===== config.mk =====
export PLATFORM = asap7
export DESIGN_NAME = mxint8_operand_driver
export DESIGN_NICKNAME = d
export VERILOG_FILES = /design/src/rtl/mxint8_operand_driver.sv
export SDC_FILE = /design/constraint.sdc
export NUM_CORES = 1
export LEC_CHECK = 0
export ABC_CLOCK_PERIOD_IN_PS = 425
export BUFFER_PORTS_ARGS = -buffer_cell BUFx2_ASAP7_75t_R
export CAP_MARGIN = 0
export CORE_MARGIN = 1
export CORE_UTILIZATION = 30
export CORNER = BC
export DETAILED_ROUTE_END_ITERATION = 6
export GPL_ROUTABILITY_DRIVEN = 0
export PLACE_DENSITY = 0.54
export SYNTH_ARGS = -nofsm -noshare
export SYNTH_HDL_FRONTEND = slang
export SYNTH_SLANG_ARGS = --single-unit

===== constraint.sdc =====
# times in ps, capacitances in fF
create_clock -name clk -period 425 [get_ports clk]
set_input_delay 85 -clock clk [delete_from_list [all_inputs] [get_ports clk]]
set_output_delay 85 -clock clk [all_outputs]
set_load 2 [all_outputs]

===== src/rtl/mxint8_operand_driver.sv =====
// MXINT8 operand generator: fills one block of LFSR-derived scales/elements, presents it under
// valid/ready, repeats NUM_TXN times. Optional override build: MXINT8_DRV_SPECIAL_EN.
`ifndef BLOCK_SIZE
`define BLOCK_SIZE 32
`endif
`ifndef SCALE_WIDTH
`define SCALE_WIDTH 8
`endif
`ifndef MXINT8_ELEMENT_WIDTH
`define MXINT8_ELEMENT_WIDTH 8
`endif

module mxint8_operand_driver #(
    parameter int unsigned NUM_TXN = 16,
    parameter logic [31:0] SEED    = 32'hACE1_2345
) (
    input  logic                                                  clk,
    input  logic                                                  rst_n,
    input  logic                                                  i_start,
    input  logic                                                  i_ready,
    output logic                                                  o_valid,
    output logic [`SCALE_WIDTH-1:0]                               o_scale_a,
    output logic [`SCALE_WIDTH-1:0]                               o_scale_b,
    output logic [`BLOCK_SIZE-1:0][`MXINT8_ELEMENT_WIDTH-1:0]     o_mxint8_elements_a,
    output logic [`BLOCK_SIZE-1:0][`MXINT8_ELEMENT_WIDTH-1:0]     o_mxint8_elements_b,
    output logic [15:0]                                           o_txn_id,
    output logic                                                  o_done
);
    localparam int unsigned BS       = `BLOCK_SIZE;
    localparam int unsigned KW       = (BS > 1) ? $clog2(BS) : 1;
    localparam logic [31:0] LfsrMask = 32'h8020_0003;
    localparam logic [31:0] LfsrInit = (SEED == 32'd0) ? 32'd1 : SEED;
    localparam logic [KW-1:0] KLast  = KW'(BS - 1);
    localparam logic [15:0] TxnLast  = 16'(NUM_TXN - 1);

    typedef enum logic [1:0] {StIdle, StGen, StDrive, StDone} state_e;

    state_e                                              state_q, state_d;
    logic [KW-1:0]                                       k_q, k_d;
    logic [31:0]                                         lfsr_q, lfsr_d;
    logic [15:0]                                         txn_q, txn_d;
    logic [`SCALE_WIDTH-1:0]                             scale_a_q, scale_a_d;
    logic [`SCALE_WIDTH-1:0]                             scale_b_q, scale_b_d;
    logic [BS-1:0][`MXINT8_ELEMENT_WIDTH-1:0]            elem_a_q, elem_a_d;
    logic [BS-1:0][`MXINT8_ELEMENT_WIDTH-1:0]            elem_b_q, elem_b_d;

    always_comb begin
        state_d   = state_q;
        k_d       = k_q;
        lfsr_d    = lfsr_q;
        txn_d     = txn_q;
        scale_a_d = scale_a_q;
        scale_b_d = scale_b_q;
        elem_a_d  = elem_a_q;
        elem_b_d  = elem_b_q;
        unique case (state_q)
            StIdle: begin
                if (i_start) begin
                    state_d = StGen;
                    k_d     = '0;
                end
            end
            StGen: begin
                // Fields come from the pre-advance LFSR value.
                elem_a_d[k_q] = lfsr_q[7:0];
                elem_b_d[k_q] = lfsr_q[15:8];
                if (k_q == '0) begin
                    scale_a_d = lfsr_q[23:16];
                    scale_b_d = lfsr_q[31:24];
                end
`ifdef MXINT8_DRV_SPECIAL_EN
                if (txn_q[2:0] == 3'd6) begin
                    elem_a_d[k_q] = 8'h80;
                end
                if (txn_q[2:0] == 3'd7 && k_q == '0) begin
                    scale_a_d = 8'hFF;
                end
`endif
                lfsr_d = {1'b0, lfsr_q[31:1]} ^ (lfsr_q[0] ? LfsrMask : 32'd0);
                if (k_q == KLast) begin
                    state_d = StDrive;
                    k_d     = '0;
                end else begin
                    k_d = k_q + 1'b1;
                end
            end
            StDrive: begin
                if (i_ready) begin
                    if (txn_q == TxnLast) begin
                        state_d = StDone;
                    end else begin
                        txn_d   = txn_q + 16'd1;
                        k_d     = '0;
                        state_d = StGen;
                    end
                end
            end
            StDone: begin
                if (!i_start) begin
                    state_d = StIdle;
                    txn_d   = '0;
                end
            end
            default: state_d = StIdle;
        endcase
    end

    always_ff @(posedge clk) begin
        if (!rst_n) begin
            state_q   <= StIdle;
            k_q       <= '0;
            lfsr_q    <= LfsrInit;
            txn_q     <= '0;
            scale_a_q <= '0;
            scale_b_q <= '0;
            elem_a_q  <= '0;
            elem_b_q  <= '0;
        end else begin
            state_q   <= state_d;
            k_q       <= k_d;
            lfsr_q    <= lfsr_d;
            txn_q     <= txn_d;
            scale_a_q <= scale_a_d;
            scale_b_q <= scale_b_d;
            elem_a_q  <= elem_a_d;
            elem_b_q  <= elem_b_d;
        end
    end

    assign o_valid             = (state_q == StDrive);
    assign o_done              = (state_q == StDone);
    assign o_txn_id            = txn_q;
    assign o_scale_a           = scale_a_q;
    assign o_scale_b           = scale_b_q;
    assign o_mxint8_elements_a = elem_a_q;
    assign o_mxint8_elements_b = elem_b_q;

endmodule


---- Word-level counts from Yosys, hierarchy flattened ----
Index checks and enable logic that the tools add are counted.
word-level totals
  bits of input ports ..................... 4
  bits in registers ....................... 583
  output and inout bits ................... 546
cells by class
  order comparisons ....................... 2
  muxes and demuxes ....................... 20
  reductions and logical operators ........ 9
  add/sub/neg operators ................... 2
  equal/unequal tests ..................... 10
  bitwise gates (word level) .............. 1
operators by type and width
  operator                                                                number
  256-bit bitwise mux                                                     2
  16-bit two-way mux                                                      3
  8-bit demux with 5-bit select                                           1
  32-bit two-way mux                                                      1
  16-bit case mux with 2 select lines                                     1
  31-bit by 32-bit XOR with 32-bit output                                 1
  5-bit two-way mux                                                       4
  16-bit by 1-bit adder with 16-bit output (second input constant)        1
  16-bit by 4-bit == test with 1-bit output (second input constant)       1
  5-bit case mux with 3 select lines                                      1
  4-bit AND reduction                                                     3
  2-bit two-way mux                                                       5
  2-bit inequality test (second input constant)                           5
  8-bit two-way mux                                                       1
  2-bit case mux with 4 select lines                                      1
  5-bit by 6-bit < comparator with 1-bit output (second input constant)   1
  5-bit by 1-bit adder with 5-bit output (second input constant)          1
  5-bit == test (second input constant)                                   1
  5-bit by 1-bit >= comparator with 1-bit output (second input constant)  1
  5-bit logical NOT                                                       1
  2-bit == test (second input constant)                                   2
  3-bit nonzero test                                                      1
  2-bit by 1-bit == test with 1-bit output (second input constant)        1
  2-bit logical NOT                                                       1
  other kinds (3)                                                         3

---- Depth between registers and ports, before layout ----
Gate-level depths: netlist of the first run.
  word-level depth ........................ 5
  gate-level depth with buffers ........... 9

---- Worst setup path after synthesis of the first run ----
OpenSTA, ideal clock, no wires.
  path kind ............................... input -> register
  start ................................... input i_start
  end ..................................... register txn_q[14], in the netlist o_txn_id[14]
  setup time .............................. 14.9 ps
  cell stages on the path ................. 5
  slack ................................... 202.2 ps
  arrival ................................. 207.9 ps
  path buffers ............................ 0
  cell sequence ........................... OR2x2 -> OA211x2 -> OR5x1 -> NAND2x1 -> AND5x1
between the ends
  longest elaborated chain between the ends .. 2
ends and longest elaborated chain
  item                             RTL line  RTL
  from (decl)                      19        input logic i_start,
  2-bit inequality test (no line)  n/a
  4-bit AND reduction (no line)    n/a
  to (signal assigned)             122       txn_q <= txn_d;
  to (decl)                        41        logic [15:0] txn_q, txn_d;
Every way passes these cells.
A chain may end at the register's enable or synchronous reset.

---- Worst setup path after layout of the first run ----
  start ................................... register state_q[1]
  end ..................................... output o_valid
between the ends
  longest elaborated chain between the ends .. 1
ends and longest elaborated chain
  item                    RTL line  RTL
  from (decl)             38        state_e state_q, state_d;
  from (signal assigned)  110       state_q <= StIdle;
  from (signal assigned)  119       state_q <= state_d;
  2-bit == test           130       assign o_valid = (state_q == StDrive);
  to (decl)               21        output logic o_valid,
Every way passes these cells.

==> results of run 1 <==
power by group:
part | total [mW] | leakage (nW) | internal, mW | switching (mW)
registers | 2.11 | 95.6 | 2.10 | 0.0125
clock network | 1.65 | 13.5 | 0.847 | 0.804
logic | 0.236 | 172 | 0.0649 | 0.171
total | 4.00 | 281 | 3.01 | 0.988
how the worst max path moves through the flow:
stage	startpoint	endpoint	slack, ps
global placement	state_q[1]	o_mxint8_elements_a[23]	120
detailed placement	state_q[1]	o_mxint8_elements_a[16]	119
floorplan	i_start	o_txn_id[14]	202
global route	state_q[1]	o_valid	63
finish	state_q[1]	o_valid	78
CTS	state_q[1]	o_valid	73
state kept, by name, summed over array words and instances, names as in the netlist:
signal	cells
state_q	2
lfsr_q	32
k_q	5
o_scale_b	8
o_txn_id	16
o_mxint8_elements_b	256
o_mxint8_elements_a	256
o_scale_a	8
synth_stat cells, types with 2 or more instances:
cell type,n
AND2x2,13
AND2x4,6
AND3x1,29
AND4x1,7
AND4x2,5
AND5x1,4
AO21x1,239
AOI21x1,2
AOI22x1,5
BUFx2,222
BUFx3,23
BUFx4f,8
BUFx6f,8
DFFHQNx1,583
INVx1,576
NAND2x1,367
NAND3x1,3
NOR2x1,7
OA211x2,550
OA21x2,13
OA31x2,2
OAI21x1,6
OR2x2,3
OR3x1,15
OR4x1,6
OR5x1,4
layer usage:
layer	share of wire, %	GRT usage (%)
M2	41	22.7
M3	46	18.1
M4	10	3.82
M5	3.4	1.95
M6	0.019	0
M7	0	0
stage by stage:
stage / setup slack [ps] / total power [mW]
2_1_floorplan: 202 / 2.37
3_3_place_gp: 120 / 2.42
3_5_place_dp: 119 / 2.42
4_1_cts: 72.9 / 4.02
5_1_grt: 63.1 / 4.09
6_report: 77.9 / 4.00
kinds of logic after synthesis:
logic type	Yosys count	synth area share (%)
buf+inv	839	13.1
compound gates	820	25.6
flops	583	48.9
simple gates	472	12.2
xor+xnor	3	0.143
area by class of cell:
type	count	area, sq um
clock buffer	48	12.5
clock inverter	11	1.75
fill	5539	752
inverter	578	25.3
multi-input combinational	1295	132
sequential	583	170
tap	313	9.13
timing repair buffer	589	43.9
==> flow_summary.ini, run 1 <==
[yosys]
yosys_warnings = 1
ys_seq_area_share_pct = 48.9
yosysTopAreaCellShare_pct = 48.9
synth_cell_types = 37
dominantRegCellSynth = DFFHQNx1
yosysTopAreaCell = DFFHQNx1
synth.area.top_cells = DFFHQNx1, OA211x2, NAND2x1
syn_nets = 2721
synthArstFlopShare_pct = 0
synth_area_sq_um = 348
avgSynthCellArea_sq_um = 0.128
ys_ff_latch = 583
synthCells = 2717

[detailed_routing]
wire_per_inst_microns = 3.16
vias_per_cell = 7.61
num_vias = 26000
m2_length_microns = 4420
route.m3.wl_microns = 4910
antenna_left = 0
routed_wl_microns = 10800
drt-pass1-iter-count = 4
dr_wl_m4_microns = 1090
first_iter_violations = 830
drcViolationCount = 0

[final_layout]
stdcell_count = 3417
insertedDiodeCount = 0
layout_common_cells = DFFHQNx1, INVx1, BUFx2
area_delta_synth_final_pct = 13.5
drive_gt1_share_pct = 40.3
final_common_cell = DFFHQNx1
finalInstanceArea_sq_um = 395
layout.nets = 3085
final_core_util_pct = 34.4

[worst_setup_path]
worstPathCellList = BUFx3 > INVx1 > AND2x2 > BUFx2
crit_family = buffers and inverters
r2r_end = o_mxint8_elements_a[17]
required_ps = 340
setup.worst_path.start_class = flip-flop
critPathKind = reg -> out
path_buf_inv = 3
path_max_fanout = 25
r2r-start = state_q[1]
crit_arrival_ps = 262
critPathMaxStageDelay_ps = 71
cp-end-kind = output port
cp_slowest_cell = DFFHQNx1
worst-r2r-cell-count = 5
cp.depth = 4
r2r_slack_ps = 119

[place]
place_area_sq_um = 380
dpl.hpwl_microns = 7150
dp_cells = 3358
io_buffers = 549

[sta]
worstMarginPinSlew_ps = 185
hold_viol_final = 0
hold_slack_ps = 43.7
slew_violations = 0
fin_skew_ps = 8.13
fmax_mhz = 2880
final.period_utilization_pct = 81.7
maxSlewHeadroom_pct = 42.2
setup-tns-final_ps = 0
setup_viol_count_final = 0
fin_crit_ps = 347
rsz0062_at_grt = no

[floorplan]
core-area_sq_um = 1150
dieArea_sq_um = 1300
ios = 550
row_count = 125
die_w_microns = 36.0
start_util_pct = 30.3
die_h_microns = 36.0

[pwr]
ir_worst_vdd_mv = 3.45
power_density_nw_per_um2 = 10100
leakage_nw = 281

[clock_network]
cts_buffers = 34
htree_levels = 2
root_buffer = BUFx8
postCtsHoldBufs = 0
cts_resized = 0
clkTransAtPathRegs_ps = 16
insertion_delay_ps = 76
clock_path_buffers = 3
cts_tree = done
cts_sinks = 583
postCtsSetupBuffers = 0

[hold_path]
worstHoldPathType = reg -> reg
worstHoldEndpoint = o_txn_id[6]
hold_start = o_txn_id[6]
holdPathStages = 1

[global_route]
grt-ovfl-total = 0
grt_pass1_vias = 21400
grt_pass1_wl_microns = 14900
grt_use_total_pct = 9.50
grt_max_degree = 111

[flow_run]
max_cap_viol_count = 0

[status]
outcome = complete, no violations
Power figures use the tool's default switching activity.
==> inputs of run 2 (changes only) <==
- ABC_CLOCK_PERIOD_IN_PS: 425 -> 280
- PLACE_DENSITY: 0.54 -> 0.56
- clock period: 425 -> 280 ps (I/O delays scaled with it)
==> run 2 against run 1 <==
Compared with the run above: non-clock buffer count rose by 38; utilization grew 0.47 points; first-iteration DRC count down 3.0%; clock power is 53% higher; final area rose by 1.4%; clock-buffer cell count unchanged; combinational power grew 50%; flip-flop and latch count did not move; clock skew fell by 0.076 ps; wire length shrank 0.70%; register-to-register slack got worse by 88 ps; worst hold slack worse by 25 ps.
==> flow_summary.ini, run 2 (same netlist as run 1, synthesis figures left out) <==
[worst_setup_path]
critPathMaxStageDelay_ps = 51
setup.worst_path.start_class = flip-flop
worstPathCellList = INVx1 > AND2x2 > BUFx2
crit_arrival_ps = 198
critPathKind = reg -> out
path_max_fanout = 7
required_ps = 224
cp_slowest_cell = DFFHQNx1
cp-end-kind = output port

[clock_network]
cts_tree = done
clock_path_buffers = 3
clkTransAtPathRegs_ps = 15
insertion_delay_ps = 75
cts_resized = 0
htree_levels = 2
cts_buffers = 34
postCtsHoldBufs = 0
cts_sinks = 583
root_buffer = BUFx8
postCtsSetupBuffers = 0

[global_route]
grt_pass1_vias = 21800
grt-ovfl-total = 0
grt_max_degree = 87
grt_pass1_wl_microns = 14900
grt_use_total_pct = 9.47

[final_layout]
area_delta_synth_final_pct = 15.1
drive_gt1_share_pct = 41.1
fillers = 5454
final_core_util_pct = 34.9
seq_area_sq_um = 170
layout.nets = 3123
multi_input_area_sq_um = 132
layout_common_cells = DFFHQNx1, INVx1, BUFx2
insertedDiodeCount = 0
final_common_cell = DFFHQNx1

[floorplan]
ios = 550
row_count = 125
die_h_microns = 36.0
core-area_sq_um = 1150
start_util_pct = 30.3
die_w_microns = 36.0
dieArea_sq_um = 1300

[sta]
slew_violations = 0
setup-tns-final_ps = 0
fin_crit_ps = 254
hold_viol_final = 0
fin_skew_ps = 8.06
rsz0062_at_grt = no
setup_viol_count_final = 0
fmax_mhz = 3930
maxSlewHeadroom_pct = 54.4
worstMarginPinSlew_ps = 146
final.period_utilization_pct = 90.9

[detailed_routing]
drcViolationCount = 0
first_iter_violations = 805
drt-pass1-iter-count = 5
vias_per_cell = 7.56
m2_length_microns = 4340
wire_per_inst_microns = 3.10
antenna_left = 0
route.m3.wl_microns = 4890
num_vias = 26100
routed_wl_microns = 10700
dr_wl_m4_microns = 1100

[place]
io_buffers = 549
dpl.hpwl_microns = 7410

[status]
outcome = complete, no violations

[pwr]
p_sw_share_pct = 25.0
leakage_nw = 287
power.total_mw = 6.09
power_density_nw_per_um2 = 15200
ir_worst_vdd_mv = 5.67
pwr-share-comb_pct = 5.8
clkPwrFrac_pct = 41.4
p_seq_share_pct = 52.8
power.net_switching_mw = 1.52
p_int_mw = 4.56

[hold_path]
worstHoldPathType = in -> reg

[flow_run]
max_cap_viol_count = 0
==> run 2: critical path: cells and delay by family, from the launching register on <==
| family | cells | cell delay [ps] |
|---|---|---|
| and+or+nand+nor | 1 | 24 |
| DFF | 1 | 51 |
| buffers and inverters | 2 | 46 |
==> run 2: area by class of cell <==
class / count / share of cell area (%)
Multi-Input combinational cell: 1295 / 33.0
Timing Repair Buffer: 627 / 12.1
Sequential cell: 583 / 42.5
Clock buffer: 48 / 3.08
Tap cell: 313 / 2.28
Clock inverter: 14 / 0.729
Inverter: 578 / 6.33
==> run 2: power groups by stage <==
stage               Clock [mW]  Combinational, mW  Sequential (mW)
finish                    2.52              0.354             3.21
CTS                       2.54              0.359             3.22
detailed placement           0              0.358             3.32
floorplan                    0              0.288             3.30
global route              2.63              0.373             3.21
global placement             0              0.359             3.32
==> run 2: final timing paths <==
path                     from                      end  slack, ps  cells after the start
setup / recovery   state_q[1]                  o_valid         26                      3
hold / removal        i_start               state_q[0]         19                      3
setup reg to reg   state_q[0]  o_mxint8_elements_a[50]         31                      5
hold reg to reg   o_txn_id[6]              o_txn_id[6]         42                      1
==> run 2: metrics by stage <==
step / setup slack (ps) / cell area [sq um] / hold WS, ps / std cells
5_1_grt: 11.0 / 400 / 11.7 / 3458
3_5_place_dp: 35.8 / 385 / 42.6 / 3396
6_report: 25.6 / 400 / 18.8 / 3458
4_1_cts: 16.9 / 400 / 13.0 / 3458
2_1_floorplan: 70.1 / 348 / 39.4 / 2717
3_3_place_gp: 36.4 / 385 / 43.1 / 3396
==> run 2: per-layer routing <==
layer  global-route usage (%)  up-vias  share of wire [%]
M1                          -     9632                  -
M2                       22.4    14400                 41
M3                       18.1     1704                 46
M4                       3.72      390                 10
M5                       2.16        2                3.5
M6                          0        0                  0
M7                          0        -                  0
